--- src/rtl/line_follow_sequencer.sv ---
`default_nettype none
// ============================================================================
//  Module   : line_follow_sequencer
//  Purpose  : Mode controller for the line-follower robot. It samples the
//             three filtered sensor bits every cycle and sequences the robot
//             through these modes:
//               - normal line tracking
//               - a lost-line grace period
//               - a two-direction spin search
//               - a timed straight crossing of intersections
//               - a latched fault
//             It drives the speed/direction commands of the two PWM motor
//             channels and counts intersections crossed.
//
//  Ports    : clk          system clock, all state changes on posedge
//             rst          asynchronous active-high reset
//             enable       run request; low forces IDLE
//             sensors[2:0] {left,middle,right}; 0 = line under that sensor
//             left_speed   left PWM duty command (registered)
//             right_speed  right PWM duty command (registered)
//             dirL, dirR   wheel directions, 1 = forward (registered)
//             state[2:0]   current state encoding
//             xcount[7:0]  intersections crossed, saturating at 255
//             fault        high while in FAULT
//
//  Revision : 1.0  initial release
// ============================================================================
module line_follow_sequencer #(
  parameter logic [7:0]  MAX           = 8'd15,
  parameter logic [7:0]  HALF          = 8'd3,
  parameter logic [15:0] LOST_CYCLES   = 16'd1000,
  parameter logic [15:0] SEARCH_CYCLES = 16'd2000,
  parameter logic [15:0] CROSS_CYCLES  = 16'd500
) (
  input  logic       clk,
  input  logic       rst,
  input  logic       enable,
  input  logic [2:0] sensors,
  output logic [7:0] left_speed,
  output logic [7:0] right_speed,
  output logic       dirL,
  output logic       dirR,
  output logic [2:0] state,
  output logic [7:0] xcount,
  output logic       fault
);

  typedef enum logic [2:0] {
    ST_IDLE      = 3'd0,
    ST_FOLLOW    = 3'd1,
    ST_LOST_WAIT = 3'd2,
    ST_SEARCH    = 3'd3,
    ST_CROSS     = 3'd4,
    ST_FAULT     = 3'd5
  } state_t;

  // Search progress. The second sweep lasts two SEARCH_CYCLES periods; it is
  // split into two halves so every timeout stays a 16-bit equality on cnt,
  // even when 2*SEARCH_CYCLES would not fit in the counter.
  typedef enum logic [1:0] {
    PH_FIRST   = 2'd0,
    PH_SECOND0 = 2'd1,
    PH_SECOND1 = 2'd2
  } phase_t;

  localparam logic [2:0] ALL_WHITE = 3'b111;
  localparam logic [2:0] ALL_BLACK = 3'b000;

  state_t      cur_state, nxt_state;
  phase_t      phase, phase_nxt;
  logic [15:0] cnt, cnt_nxt;
  logic        last_side, last_side_nxt;
  logic        sweep, sweep_nxt;
  logic [7:0]  lspd_nxt, rspd_nxt;
  logic        dirl_nxt, dirr_nxt;
  logic [7:0]  xcount_nxt;
  logic        fault_nxt;

  // Steering decode of the sampled pattern. steer_hit is low for the two
  // patterns (all white / all black) that carry no steering information; in
  // that case FOLLOW keeps whatever speeds were last commanded.
  logic        steer_hit;
  logic [7:0]  steer_l, steer_r;
  logic        side_set, side_val;

  always_comb begin
    steer_hit = 1'b1;
    steer_l   = MAX;
    steer_r   = MAX;
    side_set  = 1'b0;
    side_val  = 1'b0;
    case (sensors)
      3'b101: begin end                 // centred
      3'b010: begin end                 // middle-only white: glitch, ignored
      3'b001: begin steer_l = HALF;  side_set = 1'b1; side_val = 1'b0; end
      3'b011: begin steer_l = 8'd0;  side_set = 1'b1; side_val = 1'b0; end
      3'b100: begin steer_r = HALF;  side_set = 1'b1; side_val = 1'b1; end
      3'b110: begin steer_r = 8'd0;  side_set = 1'b1; side_val = 1'b1; end
      default: steer_hit = 1'b0;
    endcase
  end

  // Next-state logic. Outputs are derived from the state being entered, so
  // the registered outputs always match the state register after each edge.
  always_comb begin
    nxt_state     = cur_state;
    phase_nxt     = phase;
    cnt_nxt       = cnt + 16'd1;
    last_side_nxt = last_side;
    sweep_nxt     = sweep;
    lspd_nxt      = left_speed;
    rspd_nxt      = right_speed;
    dirl_nxt      = dirL;
    dirr_nxt      = dirR;
    xcount_nxt    = xcount;

    if (!enable) begin
      nxt_state = ST_IDLE;
    end else begin
      case (cur_state)
        ST_IDLE: nxt_state = ST_FOLLOW;

        ST_FOLLOW: begin
          if (sensors == ALL_WHITE) begin
            nxt_state = ST_LOST_WAIT;
          end else if (sensors == ALL_BLACK) begin
            nxt_state = ST_CROSS;
            if (xcount != 8'hFF) xcount_nxt = xcount + 8'd1;
          end
        end

        // Reacquisition is tested before the timeout so it wins a tie.
        ST_LOST_WAIT: begin
          if (sensors != ALL_WHITE) begin
            nxt_state = ST_FOLLOW;
          end else if (cnt == LOST_CYCLES - 16'd1) begin
            nxt_state = ST_SEARCH;
            sweep_nxt = last_side;
            phase_nxt = PH_FIRST;
          end
        end

        ST_SEARCH: begin
          if (sensors != ALL_WHITE) begin
            nxt_state = ST_FOLLOW;
          end else if (cnt == SEARCH_CYCLES - 16'd1) begin
            case (phase)
              PH_FIRST: begin
                sweep_nxt = ~sweep;
                phase_nxt = PH_SECOND0;
                cnt_nxt   = 16'd0;
              end
              PH_SECOND0: begin
                phase_nxt = PH_SECOND1;
                cnt_nxt   = 16'd0;
              end
              default: nxt_state = ST_FAULT;
            endcase
          end
        end

        ST_CROSS: begin
          if (cnt == CROSS_CYCLES - 16'd1) nxt_state = ST_FOLLOW;
        end

        ST_FAULT: nxt_state = ST_FAULT;

        default: nxt_state = ST_IDLE;
      endcase
    end

    // cnt restarts on every state entry and only runs in timed states.
    if ((nxt_state != cur_state) ||
        !((nxt_state == ST_LOST_WAIT) || (nxt_state == ST_SEARCH) ||
          (nxt_state == ST_CROSS))) begin
      cnt_nxt = 16'd0;
    end

    case (nxt_state)
      ST_FOLLOW: begin
        dirl_nxt = 1'b1;
        dirr_nxt = 1'b1;
        if (steer_hit) begin
          lspd_nxt = steer_l;
          rspd_nxt = steer_r;
        end
        if (side_set) last_side_nxt = side_val;
      end
      ST_LOST_WAIT: begin
        // coast on the last steering command
      end
      ST_SEARCH: begin
        // spin in place: sweep=0 turns left, sweep=1 turns right
        lspd_nxt = HALF;
        rspd_nxt = HALF;
        dirl_nxt = sweep_nxt;
        dirr_nxt = ~sweep_nxt;
      end
      ST_CROSS: begin
        lspd_nxt = MAX;
        rspd_nxt = MAX;
        dirl_nxt = 1'b1;
        dirr_nxt = 1'b1;
      end
      default: begin                    // IDLE and FAULT: motors stopped
        lspd_nxt = 8'd0;
        rspd_nxt = 8'd0;
        dirl_nxt = 1'b1;
        dirr_nxt = 1'b1;
      end
    endcase

    fault_nxt = (nxt_state == ST_FAULT);
  end

  always_ff @(posedge clk or posedge rst) begin
    if (rst) begin
      cur_state   <= ST_IDLE;
      phase       <= PH_FIRST;
      cnt         <= 16'd0;
      last_side   <= 1'b0;
      sweep       <= 1'b0;
      left_speed  <= 8'd0;
      right_speed <= 8'd0;
      dirL        <= 1'b1;
      dirR        <= 1'b1;
      xcount      <= 8'd0;
      fault       <= 1'b0;
    end else begin
      cur_state   <= nxt_state;
      phase       <= phase_nxt;
      cnt         <= cnt_nxt;
      last_side   <= last_side_nxt;
      sweep       <= sweep_nxt;
      left_speed  <= lspd_nxt;
      right_speed <= rspd_nxt;
      dirL        <= dirl_nxt;
      dirR        <= dirr_nxt;
      xcount      <= xcount_nxt;
      fault       <= fault_nxt;
    end
  end

  assign state = cur_state;

endmodule
`default_nettype wire

--- config.mk ---
export PLATFORM = ihp-sg13g2
export DESIGN_NAME = line_follow_sequencer
export DESIGN_NICKNAME = d
export VERILOG_FILES = /design/src/rtl/line_follow_sequencer.sv
export SDC_FILE = /design/constraint.sdc
export NUM_CORES = 1
export LEC_CHECK = 0
export BUFFER_PORTS_ARGS = -buffer_cell sg13g2_buf_4
export CAP_MARGIN = 0
export CORE_MARGIN = 24
export CORE_UTILIZATION = 63
export CTS_BUF_LIST = sg13g2_buf_8
export CTS_CLUSTER_SIZE = 6
export DETAILED_ROUTE_END_ITERATION = 8
export HOLD_SLACK_MARGIN = 0.12
export PLACE_DENSITY = 0.95
export SKIP_LAST_GASP = 1
export SLEW_MARGIN = 15
export SYNTH_ARGS = -nofsm -noshare
export SYNTH_HDL_FRONTEND = slang
export SYNTH_SLANG_ARGS = --single-unit
export TNS_END_PERCENT = 10
--- constraint.sdc ---
create_clock -name clk -period 3.3 [get_ports clk]
set_input_delay 0.66 -clock clk [delete_from_list [all_inputs] [get_ports clk]]
set_output_delay 0.66 -clock clk [all_outputs]
set_load 0.01 [all_outputs]
--- ihp-sg13g2_excerpts/config.mk ---
# Excerpt of ihp-sg13g2/config.mk
# A value set with ?= is a default, which the design's own settings replace.
export DONT_USE_CELLS += \
sg13g2_lgcp_1 \
sg13g2_sighold \
sg13g2_slgcp_1 \
sg13g2_dfrbp_2
export CORE_MARGIN ?= 17.5
export PLACE_DENSITY ?= 0.65
export MIN_ROUTING_LAYER    ?= Metal2
export MAX_ROUTING_LAYER    ?= Metal5
--- ihp-sg13g2_excerpts/tech.lef ---
# Excerpt of ihp-sg13g2/lef/sg13g2_tech.lef
LAYER Metal1
  TYPE ROUTING ;
  DIRECTION HORIZONTAL ;
  PITCH 0.42 ;
  WIDTH 0.16 ;
END Metal1
LAYER Metal2
  TYPE ROUTING ;
  DIRECTION VERTICAL ;
  PITCH 0.48 ;
  WIDTH 0.20 ;
END Metal2
LAYER Metal3
  TYPE ROUTING ;
  DIRECTION HORIZONTAL ;
  PITCH 0.42 ;
  WIDTH 0.20 ;
END Metal3
LAYER Metal4
  TYPE ROUTING ;
  DIRECTION VERTICAL ;
  PITCH 0.48 ;
  WIDTH 0.20 ;
END Metal4
LAYER Metal5
  TYPE ROUTING ;
  DIRECTION HORIZONTAL ;
  PITCH 0.42 ;
  WIDTH 0.20 ;
END Metal5
# Excerpt of ihp-sg13g2/lef/sg13g2_stdcell.lef
SITE CoreSite
  CLASS CORE ;
  SIZE 0.48 BY 3.78 ;
END CoreSite
--- ihp-sg13g2_excerpts/setRC.tcl ---
# Excerpt of ihp-sg13g2/setRC.tcl
# kohm/um and pF/um, for estimates until the routed wires are extracted.
set_layer_rc -layer Metal2 -resistance 2.53519E-03 -capacitance 1.69121E-04
set_layer_rc -layer Metal3 -resistance 1.54329E-03 -capacitance 1.82832E-04
set_layer_rc -layer Metal4 -resistance 6.31424E-04 -capacitance 1.66454E-04
set_layer_rc -layer Metal5 -resistance 6.84051E-04 -capacitance 8.57431E-05
set_wire_rc -signal -resistance 2.07259E-03 -capacitance 1.73072E-04
set_wire_rc -clock -resistance 2.48603E-03 -capacitance 1.44812E-04
--- ihp-sg13g2_excerpts/cells.lib ---
/* Excerpt of the cell library that the flow read, with its values unchanged. It holds, for a
   selection of cell families, the type with the most total area after synthesis (run 1). Some cells
   of the worst setup path after synthesis (run 1) are included. Delay tables are given for some
   arcs of that path, cut to the rows and columns near its slews and loads. Of an arc's conditions,
   only those that set its delay on the path are kept. The other tables are samples, cut to their
   first index points. Other cells, attributes and tables are omitted. */
/* ihp-sg13g2/lib/sg13g2_stdcell_typ_1p20V_25C.lib */
library (sg13g2_stdcell_typ_1p20V_25C) {
  delay_model : table_lookup;
  capacitive_load_unit (1,pf);
  leakage_power_unit : "1pW";
  time_unit : "1ns";
  voltage_unit : "1V";
  nom_temperature : 25;
  nom_voltage : 1.2;
  operating_conditions (sg13g2_stdcell_typ_1p20V_25C) {
    process : 1;
    temperature : 25;
    voltage : 1.2;
  }
  lu_table_template (TIMING_DELAY_7x7ds1) {
    variable_1 : input_net_transition;
    variable_2 : total_output_net_capacitance;
  }
  power_lut_template (passive_POWER_7x1ds1) {
    variable_1 : input_transition_time;
  }
  cell (sg13g2_a21o_2) {
    area : 14.5152;
    pin (X) {
      direction : "output";
      function : "((A1*A2)+B1)";
      timing () {
        related_pin : "A2";
        timing_sense : positive_unate;
        timing_type : combinational;
        when : "!B1";
        cell_rise (TIMING_DELAY_7x7ds1) {
          index_1 ("0.174, 0.3294");
          index_2 ("0.001, 0.0468");
          values ( \
            "0.149722, 0.229063", \
            "0.188454, 0.271042" \
          );
        }
      }
    }
    pin (A1) {
      direction : "input";
      capacitance : 0.00289873;
    }
    pin (A2) {
      direction : "input";
      capacitance : 0.00289238;
    }
    pin (B1) {
      direction : "input";
      capacitance : 0.00274853;
    }
  }
  cell (sg13g2_a22oi_1) {
    area : 10.8486;
    pin (Y) {
      direction : "output";
      function : "!((A1*A2)+(B1*B2))";
      timing () {
        related_pin : "A2";
        timing_sense : negative_unate;
        timing_type : combinational;
        when : "(A1 * B1)";
        cell_fall (TIMING_DELAY_7x7ds1) {
          index_1 ("0.0186, 0.0966");
          index_2 ("0.001, 0.0234, 0.039");
          values ( \
            "0.0483823, 0.143352, 0.207556", \
            "0.0785711, 0.180684, 0.24529" \
          );
        }
      }
    }
    pin (A1) {
      direction : "input";
      capacitance : 0.00310361;
    }
    pin (A2) {
      direction : "input";
      capacitance : 0.00309569;
    }
    pin (B1) {
      direction : "input";
      capacitance : 0.00303787;
    }
    pin (B2) {
      direction : "input";
      capacitance : 0.00301539;
    }
  }
  cell (sg13g2_and3_2) {
    area : 12.7008;
    pin (X) {
      direction : "output";
      function : "(A*B*C)";
      timing () {
        related_pin : "C";
        timing_sense : positive_unate;
        timing_type : combinational;
        cell_fall (TIMING_DELAY_7x7ds1) {
          index_1 ("0.0186, 0.0966, 0.174");
          index_2 ("0.001, 0.0468, 0.078");
          values ( \
            "0.0819688, 0.148998, 0.184927", \
            "0.122864, 0.19063, 0.226637", \
            "0.15307, 0.222733, 0.258793" \
          );
        }
      }
    }
    pin (A) {
      direction : "input";
      capacitance : 0.00255446;
    }
    pin (B) {
      direction : "input";
      capacitance : 0.00252396;
    }
    pin (C) {
      direction : "input";
      capacitance : 0.00252784;
    }
  }
  cell (sg13g2_buf_4) {
    area : 14.5152;
    pin (X) {
      direction : "output";
      function : "A";
      timing () {
        related_pin : "A";
        timing_sense : positive_unate;
        timing_type : combinational;
        cell_fall (TIMING_DELAY_7x7ds1) {
          index_1 ("0.0186, 0.0966");
          index_2 ("0.001, 0.0936, 0.156");
          values ( \
            "0.0624446, 0.126646, 0.162059", \
            "0.0998451, 0.165055, 0.200625" \
          );
        }
      }
    }
    pin (A) {
      direction : "input";
      capacitance : 0.00370215;
    }
  }
  cell (sg13g2_dfrbpq_1) {
    area : 48.9888;
    cell_leakage_power : 510.516;
    pin (Q) {
      direction : "output";
      function : "IQ";
    }
    pin (CLK) {
      direction : "input";
      capacitance : 0.00276968;
      internal_power () {
        rise_power (passive_POWER_7x1ds1) {
          index_1 ("0.0186, 0.0966");
          values ( \
            "0.0110468, 0.0106605" \
          );
        }
      }
    }
    pin (D) {
      direction : "input";
      capacitance : 0.00141962;
    }
    pin (RESET_B) {
      direction : "input";
      capacitance : 0.00508666;
    }
    ff (IQ,IQN) {
      clear : "RESET_B'";
      clocked_on : "CLK";
      next_state : "D";
    }
  }
  cell (sg13g2_mux2_1) {
    area : 18.144;
    pin (X) {
      direction : "output";
      function : "(!S*A0)+(S*A1)";
      timing () {
        related_pin : "A1";
        timing_sense : positive_unate;
        timing_type : combinational;
        cell_rise (TIMING_DELAY_7x7ds1) {
          index_1 ("0.0186, 0.0966");
          index_2 ("0.001, 0.0234, 0.039");
          values ( \
            "0.0739772, 0.147182, 0.190821", \
            "0.10688, 0.181721, 0.225516" \
          );
        }
      }
    }
    pin (A0) {
      direction : "input";
      capacitance : 0.00278055;
    }
    pin (A1) {
      direction : "input";
      capacitance : 0.00288461;
    }
    pin (S) {
      direction : "input";
      capacitance : 0.00505031;
    }
  }
  cell (sg13g2_nand2_1) {
    area : 7.2576;
    cell_leakage_power : 81.2456;
    pin (Y) {
      direction : "output";
      function : "!(A*B)";
    }
    pin (A) {
      direction : "input";
      capacitance : 0.00288593;
    }
    pin (B) {
      direction : "input";
      capacitance : 0.00297812;
    }
  }
  cell (sg13g2_nor2_1) {
    area : 7.2576;
    cell_leakage_power : 82.9235;
    pin (Y) {
      direction : "output";
      function : "!(A+B)";
    }
    pin (A) {
      direction : "input";
      capacitance : 0.00304068;
    }
    pin (B) {
      direction : "input";
      capacitance : 0.00291906;
    }
  }
  cell (sg13g2_nor4_2) {
    area : 21.7728;
    pin (Y) {
      direction : "output";
      function : "!(A+B+C+D)";
      timing () {
        related_pin : "B";
        timing_sense : negative_unate;
        timing_type : combinational;
        cell_rise (TIMING_DELAY_7x7ds1) {
          index_1 ("0.0186, 0.0966, 0.174");
          index_2 ("0.001, 0.0468");
          values ( \
            "0.106402, 0.381209", \
            "0.131772, 0.407908", \
            "0.148284, 0.429142" \
          );
        }
      }
    }
    pin (A) {
      direction : "input";
      capacitance : 0.00575888;
    }
    pin (B) {
      direction : "input";
      capacitance : 0.00571716;
    }
    pin (C) {
      direction : "input";
      capacitance : 0.00567206;
    }
    pin (D) {
      direction : "input";
      capacitance : 0.00553397;
    }
  }
  cell (sg13g2_o21ai_1) {
    area : 9.072;
    pin (Y) {
      direction : "output";
      function : "!((A1+A2)*B1)";
      timing () {
        related_pin : "A1";
        timing_sense : negative_unate;
        timing_type : combinational;
        cell_rise (TIMING_DELAY_7x7ds1) {
          index_1 ("0.0186, 0.0966");
          index_2 ("0.001, 0.0234, 0.039");
          values ( \
            "0.0668415, 0.223627, 0.330984", \
            "0.0953483, 0.256032, 0.363672" \
          );
        }
      }
    }
    pin (A1) {
      direction : "input";
      capacitance : 0.00337155;
    }
    pin (A2) {
      direction : "input";
      capacitance : 0.0033406;
    }
    pin (B1) {
      direction : "input";
      capacitance : 0.00320963;
    }
  }
  cell (sg13g2_xor2_1) {
    area : 14.5152;
    cell_leakage_power : 184.817;
    pin (X) {
      direction : "output";
      function : "(A^B)";
    }
    pin (A) {
      direction : "input";
      capacitance : 0.00574527;
    }
    pin (B) {
      direction : "input";
      capacitance : 0.00513561;
    }
  }
}
Cells and area after synthesis (run 1), for the excerpt's cell types

Instances and area:

| cell             | count | total area (um^2) |
|---|---|---|
| dfrbpq_1         | 38    | 1861.6 |
| nor2_1           | 27    | 196.0 |
| xor2_1           | 13    | 188.7 |
| nand2_1          | 21    | 152.4 |
| mux2_1           | 8     | 145.2 |
| a22oi_1          | 6     | 65.1 |
| o21ai_1          | 7     | 63.5 |
| a21o_2           | 3     | 43.5 |
| nor4_2           | 2     | 43.5 |
| buf_4            | 1     | 14.5 |
| and3_2           | 1     | 12.7 |
| other types (23) | 112   | 1075.9 |
| total            | 239   | 3862.6 |

Slew, load and delay along the worst setup path after synthesis (run 1)

OpenSTA, ideal clock, no wires.

Path kind: input-to-reg
Input arrival: 0.6600 ns

Arc by arc:

| cell    | timing arc | edges      | input transition (ns) | load (pF) | arc delay (ns) |
|---|---|---|---|---|---|
| and3_2  | C->X       | fall->fall | 0.0000                | 0.0116    | 0.0877 |
| o21ai_1 | A1->Y      | fall->rise | 0.0348                | 0.0029    | 0.0863 |
| mux2_1  | A1->X      | rise->rise | 0.0695                | 0.0032    | 0.1026 |
| a22oi_1 | A2->Y      | rise->fall | 0.0344                | 0.0036    | 0.0654 |
| buf_4   | A->X       | fall->fall | 0.0491                | 0.0274    | 0.0955 |
| nor4_2  | B->Y       | fall->rise | 0.0365                | 0.0208    | 0.2314 |
| a21o_2  | A2->X      | rise->rise | 0.2357                | 0.0126    | 0.1856 |
| a22oi_1 | A2->Y      | rise->fall | 0.0477                | 0.0014    | 0.0615 |

Data arrival time: 1.5759 ns
Required time: 3.1707 ns
Slack: 1.5948 ns

==> out/qor.txt, run 1 <==
clock buffer depth = 2
status = finished, final reports clean
width of the die = 126 um
slew margin rel. = 88.5%
H-tree depth = 3
crit path max fanout = 7
period utilisation layout = 55.7%
Avg Inst Size Synth = 16.2 um2
Peak VDD IR = 1750 uV
Synth Register Bits = 38
Die Span Y = 126 um
Fmax = 544 MHz
Metal3 GRT Util = 9.22%
grt Metal4 use = 0.148%
gr usage total = 6.13%
Routed WL = 6750 um
total power = 0.00108 W
Fill cells = 247
Diodes inserted = 0
mapped cell area = 3860 um2
Worst Path Arrival = 1880 ps
max-fanout violation count = 0
Setup TNS = 0 ps
number of port buffers = 27
layout cell share with drive strength beyond 1 = 16.1%
DR WL/cell = 24.1 um
commonest non-fill, non-tap cell in the layout = dfrbpq_1
die area = 16,000 um2
routed via count = 1,743
cell depth of the worst flop-to-flop path = 7
CTS Buf Count = 9
IO Pins = 36
Lkg Pwr = 119 nW
Power Density = 240 nW/um2
Worst-Skew Late Latency = 170 ps
num tapcells = 0
DRT Pass-1 Iters = 4
synth unique cells = 34
hpwl dp = 5210 um
CP Data Required Time = 3340 ps
yosys warns = 1
Metal2 Usage GRT = 16.0%
layout net count = 286
RSZ-0062 raised after global routing = no
Post-CTS Resized = 0
Initial DRC Count = 68
post-route Metal2 wirelength = 3710 um
Final ANT Viol Nets = 0
Clock Sinks = 38
Final Max Slew Viols = 0
Final setup viols = 0
post-route insts no fill = 280
Min-Delay Path Class = reg -> reg
CTS tree = built
GRT busiest layer = Metal2
minimum clock period = 1840 ps
hold_buf cts = 0
Area growth syn-to-layout = 16.3%
placed cells = 269
type of the worst setup path = in -> reg
GPL Wtd Cong = 0.506
post-DR vias/cell = 6.23
Mapped Cells = 239
multi-input logic area = 1790 um2
Max Clock Skew = 3.74 ps
# DRC = 0
most frequent cells in the layout = dfrbpq_1, nor2_1, buf_4
postcts setup bufs = 0
post-synthesis sequential area ratio = 48.2%
CP Launch Type = input pin
max_cap viols = 0
Detail Route Metal4 WL = 235 um
Clock Tree Root = buf_8
ys flop type = dfrbpq_1
first-pass GRT wire length = 10,900 um
Worst Hold Slack = 300 ps
Rows = 20
Core Region = 5910 um2
Congestion Overflow GR = 0
antenna violations before repair = 0
hold path depth = 1
pin count of the biggest net entering global routing = 9
Worst Max-Slew Pin Slew = 289 ps
final hold violations = 0
clk slew on worst S/H paths = 30 ps
vias in the first global route = 1,779
wire length on Metal3 = 2810 um
Initial Utilization = 65.3%
FF+latch area = 1860 um2
crit path capture type = flop
==> metrics by stage <==
| stage | instance area, um2 | setup WS (ps) | utilization, % |
|---|---|---|---|
| after floorplan | 3910 | 1590 | - |
| after global routing | 4490 | 1390 | 75.9 |
| after CTS | 4490 | 1470 | 75.9 |
| final | 4490 | 1460 | 75.9 |
| after global placement | 4270 | 1380 | 72.1 |
| after detailed placement | 4270 | 1300 | 72.1 |
==> final timing paths <==
| check | startpoint | slack, ps | to |
|---|---|---|---|
| worst max-delay path | sensors[2] | 1460 | cnt[6] |
| worst min-delay path | xcount[1] | 300 | xcount[1] |
| worst max register to register | cnt[13] | 1680 | right_speed[2] |
| worst min register to register | xcount[1] | 300 | xcount[1] |
| max in group asynchronous | rst | 2010 | xcount[5] |
| min in group asynchronous | rst | 770 | cnt[3] |
==> cells by family after synthesis <==
| kind of cell | synth area share (%) |
|---|---|
| multiplexers | 3.76 |
| AO/OA/AOI/OAI | 6.43 |
| AND/OR/NAND/NOR | 28.2 |
| other | 0.188 |
| flip-flops | 48.2 |
| buffers and inverters | 5.35 |
| XOR/XNOR | 7.89 |
==> state kept, by name (all words and copies together), names as in the netlist, 2 cells and up <==
signal and count:
cnt 16, left_speed 2, phase 2, right_speed 2, state 3, xcount 8
==> critical path: stages <==
cell and delay (ps):
buf_4 90, nand3_1 180, or3_1 200, a21oi_2 90, a21o_1 120, nand4_1 230
nand2b_1 230, nor2_1 90
==> final cells by class <==
| type | count | share of cell area (%) |
|---|---|---|
| Clock buffer | 9 | 4.73 |
| Tie cell | 8 | 1.29 |
| Inverter | 15 | 1.82 |
| Multi-Input combinational cell | 169 | 39.8 |
| Sequential cell | 38 | 41.5 |
| Timing Repair Buffer | 39 | 10.7 |
| Clock inverter | 2 | 0.242 |
==> routing by layer <==
layer,up-vias,part of all wire [%]
Metal4,0,3.5
Metal3,44,42
Metal5,-,0
Metal2,796,55
Metal1,903,-
==> synth_stat cells, types with 7 or more instances <==
| library cell | number | area, um2 |
|---|---|---|
| dfrbpq_1 | 38 | 1860 |
| mux2_1 | 8 | 145 |
| inv_1 | 15 | 81.6 |
| xnor2_1 | 8 | 116 |
| nand2_1 | 21 | 152 |
| o21ai_1 | 7 | 63.5 |
| buf_1 | 14 | 102 |
| nand3_1 | 10 | 90.7 |
| nand2b_1 | 12 | 109 |
| nor2_1 | 27 | 196 |
| xor2_1 | 13 | 189 |
==> power breakdown <==
group	switching, W	internal (W)	total [W]
registers	0.0000144	0.000653	0.000668
clock network	0.000117	0.000202	0.000318
logic	0.0000452	0.0000482	0.0000934
(Power assumes the default switching activity.)
==> run 2: changes to the inputs <==
Settings changed: CORE_UTILIZATION 63 to 58, PLACE_DENSITY 0.95 to 0.9.
Clock period 3.3 ns to 1.7 ns, I/O delays scaled along.
==> run 2 against run 1 <==
  * First-iteration DRC count rose by 72%
  * Largest power group unchanged
  * Die area rose by 5.3%
  * Largest cell class unchanged
  * Hold slack better by 2.9 ps
  * Flip-flop and latch count is the same
  * Utilization shrank 2.3 points
==> out/qor.txt, run 2 (synthesis results as in run 1) <==
gr usage total = 5.31%
antenna violations before repair = 0
Clock Sinks = 38
H-tree depth = 3
Final setup viols = 0
CP Launch Type = flop
most frequent cells in the layout = dfrbpq_1, nor2_1, buf_4
first-pass GRT wire length = 10,200 um
Die Span Y = 130 um
hold path depth = 1
Peak VDD IR = 5920 uV
Area growth syn-to-layout = 17.5%
CP Cell Sequence = or4_1, nor3_1, a21oi_1, or3_1, nor4_2, buf_2, buf_1, o21ai_1, a22oi_1
final worst slack = 99.6 ps
pin count of the biggest net entering global routing = 9
cell depth of the worst flop-to-flop path = 9
clk slew on worst S/H paths = 30 ps
Fill cells = 281
Min-Delay Path Class = reg -> reg
post-route Metal2 wirelength = 3390 um
CP Data Required Time = 1740 ps
width of the die = 130 um
Biggest register = cnt
max reg flops = 16
dpl ws = 90.1 ps
Initial Utilization = 62.6%
RSZ-0062 raised after global routing = no
num tapcells = 0
layout cell share with drive strength beyond 1 = 16.8%
Setup TNS = 0 ps
final hold violations = 0
clock buffer depth = 2
Detail Route Metal4 WL = 108 um
die area = 16,800 um2
Rows = 20
status = finished, final reports clean
max-fanout violation count = 0
Clock Tree Root = buf_8
Initial DRC Count = 117
placed cells = 272
Lkg Pwr = 128 nW
# DRC = 0
type of the worst setup path = reg -> reg
GPL Wtd Cong = 0.504
Crit. Startpoint = cnt[13]
Core Region = 6170 um2
Buf+Inv Stages, Crit Path = 2
Worst-Skew Late Latency = 170 ps
Post-CTS Resized = 0
Power Density = 461 nW/um2
CTS tree = built
multi-input logic area = 1790 um2
CP max stage cell = or4_1
Worst Max-Slew Pin Slew = 265 ps
Final Max Slew Viols = 0
DR WL/cell = 22.2 um
hold path start = xcount[4]
crit path capture type = flop
FF+latch area = 1860 um2
minimum clock period = 1600 ps
hpwl dp = 5100 um
routed via count = 1,672
number of port buffers = 27
Worst Path Arrival = 1640 ps
Diodes inserted = 0
post-DR vias/cell = 5.85
Final ANT Viol Nets = 0
crit-path max cell delay = 280 ps
Reg-to-Reg Start = cnt[13]
DRT Pass-1 Iters = 4
wire length on Metal3 = 2830 um
CTS Buf Count = 9
slew margin rel. = 89.4%
crit path max fanout = 4
delay-heaviest family, CP = simple AND/OR/NAND/NOR gates
Routed WL = 6340 um
CP Depth = 9
commonest non-fill, non-tap cell in the layout = dfrbpq_1
hold_buf cts = 0
vias in the first global route = 1,694
max_cap viols = 0
Congestion Overflow GR = 0
post-route insts no fill = 286
IO Pins = 36
Max Clock Skew = 2.75 ps
layout net count = 292
period utilisation layout = 94.1%
Fmax = 625 MHz
[run 2: cell types whose count changed in the layout (fill, tap and decap cells not counted)]
| cell | delta |
|---|---|
| buf_1 | +3 |
| buf_2 | +3 |
[run 2: layer usage]
layer	up-vias	track usage, %	part of all wire, %
Metal5	-	0	0.16
Metal4	4	0	1.7
Metal2	720	13.5	53
Metal3	34	8.30	45
Metal1	914	-	-
[run 2: final cells by class]
type | instances | area share [%]
flip-flops and latches | 38 | 41.0
multi-input cells | 169 | 39.4
repair buffers | 45 | 11.6
clock buffers | 9 | 4.68
inverters | 15 | 1.80
tie cells | 8 | 1.28
clock inverters | 2 | 0.240
[run 2: repair_timing]
item                                    in CTS  in global routing
endpoints found under the setup margin       0                  5
endpoints found under the hold margin        0                  0
setup buffers                                0                  3
[run 2: final timing paths]
check | endpoint | slack (ps)
setup / recovery | left_speed[2] | 100
hold / removal | xcount[4] | 300
setup reg to reg | left_speed[2] | 100
hold reg to reg | xcount[4] | 300
max in group asynchronous | xcount[2] | 850
min in group asynchronous | cnt[4] | 470
[run 2: power by group]
part / switching, W / internal (W)
Sequential: 0.0000298 / 0.00127
Clock: 0.000222 / 0.000391
Combinational: 0.0000855 / 0.0000963
Total: 0.000337 / 0.00176
[run 2: worst register-to-register path, delay by kind of cell, from the launching register on]
| family | cells | stage delay (ps) |
|---|---|---|
| compound gates | 3 | 260 |
| buf+inv | 2 | 220 |
| flops | 1 | 210 |
| simple gates | 4 | 770 |
[run 2: metrics by stage]
| step | power [W] | utilization [%] | area (um2) | hold slack (ps) |
|---|---|---|---|---|
| global placement | 0.00148 | 69.6 | 4290 | 284 |
| detailed placement | 0.00149 | 69.6 | 4290 | 297 |
| CTS | 0.00210 | 73.2 | 4520 | 305 |
| global route | 0.00216 | 73.6 | 4540 | 321 |
| floorplan | 0.00139 | - | 3910 | 277 |
| finish | 0.00209 | 73.6 | 4540 | 303 |
==> run 3: changes to the inputs <==
Settings changed: ABC_AREA set to 1, CORE_UTILIZATION 58 to 59.
==> run 3 against run 2 <==
  * Final area is 11% higher
  * Area after synthesis rose by 8.8%
  * Combinational power rose by 42%
  * Via count is 26% higher
  * Sequential power barely moved
  * Die area is 4.4% higher
  * Highest routed layer unchanged
  * Cell count is 29% higher
  * Sequential share of layout area down 4.0 points
  * Count of clock-buffer cells in the layout stayed put
  * Hold slack got worse by 24 ps
  * Routed wire length rose by 19%
  * Critical path type unchanged
  * Largest cell class is now multi-input combinational cells
  * Clock skew about the same
==> out/qor.txt, run 3 <==
slew margin rel. = 91.0%
synth top area cells = dfrbpq_1, nand2_1, nor2_1
most frequent cells in the layout = nand2_1, nor2_1, dfrbpq_1
Synth Register Bits = 38
GPL Wtd Cong = 0.507
ys flop type = dfrbpq_1
CP max stage cell = dfrbpq_1
Final ANT Viol Nets = 0
layout net count = 374
CTS Buf Count = 9
antenna violations before repair = 0
minimum clock period = 1610 ps
yosys warns = 1
period utilisation layout = 94.6%
cell depth of the worst flop-to-flop path = 12
CP Launch Type = flop
Final Max Slew Viols = 0
top cell type by total area after synthesis = dfrbpq_1
Area growth syn-to-layout = 19.7%
H-tree depth = 3
DP Area = 4670 um2
clk slew on worst S/H paths = 30 ps
count leader, synth = nand2_1
Die Span Y = 132 um
hpwl dp = 5880 um
pin count of the biggest net entering global routing = 9
Mapped Cells = 306
width of the die = 132 um
Initial DRC Count = 129
post-synthesis sequential area ratio = 44.3%
Power Density = 435 nW/um2
Max Clock Skew = 2.97 ps
Clock Sinks = 38
gr usage total = 6.04%
Initial Utilization = 63.0%
max reg flops = 16
vias in the first global route = 2,060
Peak VDD IR = 3880 uV
RSZ-0062 raised after global routing = yes
max_cap viols = 0
clock buffer depth = 2
num tapcells = 0
CP Cell Sequence = nand3_1, buf_1, nor3_2, nand3_1, buf_4, nor2_2, nor2_2, nor2_2, xnor2_1, nand2_2, buf_4, nor3_1
most frequent CP cell = nor2_2
Congestion Overflow GR = 0
Clock Tree Root = buf_8
Worst Path Arrival = 1640 ps
post-synth top area share = 44.3%
# DRC = 0
CP Data Required Time = 1730 ps
Final Instance Area = 5030 um2
status = finished, final reports clean
Reg2Reg Setup Slack = 90 ps
routed via count = 2,100
final hold violations = 0
synth unique cells = 25
crit path max fanout = 8
Worst-Skew Late Latency = 170 ps
Fmax = 622 MHz
Lkg Pwr = 138 nW
commonest non-fill, non-tap cell in the layout = nand2_1
post-DR vias/cell = 5.71
first-pass GRT wire length = 12,000 um
die area = 17,500 um2
crit path capture type = flop
top post-synthesis cells by count = nand2_1, nor2_1, dfrbpq_1
Worst Max-Slew Pin Slew = 226 ps
Min-Delay Path Class = reg -> reg
Diodes inserted = 0
Final setup viols = 0
post-route insts no fill = 368
DR WL/cell = 20.6 um
DRT Pass-1 Iters = 4
crit-path max cell delay = 200 ps
hold path depth = 1
mapped cell area = 4200 um2
max-fanout violation count = 0
Routed WL = 7570 um
type of the worst setup path = reg -> reg
hold_buf cts = 0
Avg Inst Size Synth = 13.7 um2
Core Region = 6670 um2
placed cells = 344
number of port buffers = 27
IO Pins = 36
Biggest register = cnt
Rows = 21
layout cell share with drive strength beyond 1 = 20.9%
CTS tree = built
run 3: cell count changes in the layout (fill, tap and decap cells not counted), sizes merged, moves of 6 or more:
cell    delta
nor2      +20
inv       +21
a21oi      +7
nor4       -7
a22oi      -6
xor2      -10
nand2b    -11
nor3      +26
buf       +14
mux2       -8
nand3     +10
nand2     +49
run 3: cell families after synthesis:
| logic type | synth area share, % |
|---|---|
| xor gates and xnor gates | 5.18 |
| AOI/OAI and AO/OA | 4.83 |
| and+or+nand+nor | 37.5 |
| DFF | 44.3 |
| buffers and inverters | 8.07 |
| other | 0.173 |
run 3: what timing repair did:
| item | 4_1_cts | 5_1_grt |
|---|---|---|
| resized for setup | 0 | 10 |
| setup endpoints to repair | 0 | 20 |
| setup buffers | 0 | 13 |
run 3: worst max-delay path: cells and delay by family (launching register included):
family | cells | cell delay, ps
simple gates | 8 | 810
flops | 1 | 200
xor+xnor | 1 | 110
buf+inv | 3 | 330
run 3: layout make-up:
cell class              count  area [um2]
multi-input cells         216        2020
flip-flops and latches     38        1860
fillers                   283        1640
repair buffers             59         662
clock buffers               9         212
inverters                  36         201
tie cells                   8        58.1
clock inverters             2        10.9
run 3: worst paths after layout:
path,to,startpoint
max,cnt[15],cnt[1]
min,cnt[0],cnt[0]
max reg2reg,cnt[15],cnt[1]
min reg2reg,cnt[0],cnt[0]
max in group asynchronous,cnt[0],rst
min in group asynchronous,state[1],rst
run 3: stage by stage:
step	setup WS (ps)	TNS, ps	total power, W	util (%)	hold WS [ps]
global placement	115	0	0.00156	70.1	279
detailed placement	52.4	0	0.00157	70.1	282
finish	92.0	0	0.00219	75.5	278
CTS	8.33	0	0.00220	73.4	291
floorplan	288	0	0.00146	-	266
global route	-54.7	-95.9	0.00227	75.5	307
run 3: power by group:
part	total [W]	internal, W	switching, W
Sequential	0.00131	0.00128	0.0000338
Combinational	0.000259	0.000119	0.000140
Clock	0.000618	0.000391	0.000226
run 3: metal layers:
layer / routed length, um / GRT usage (%) / share of wire (%)
Metal3: 3290 / 9.48 / 43
Metal4: 266 / 0 / 3.5
Metal5: 84 / 0 / 1.1
Metal2: 3930 / 15.3 / 52
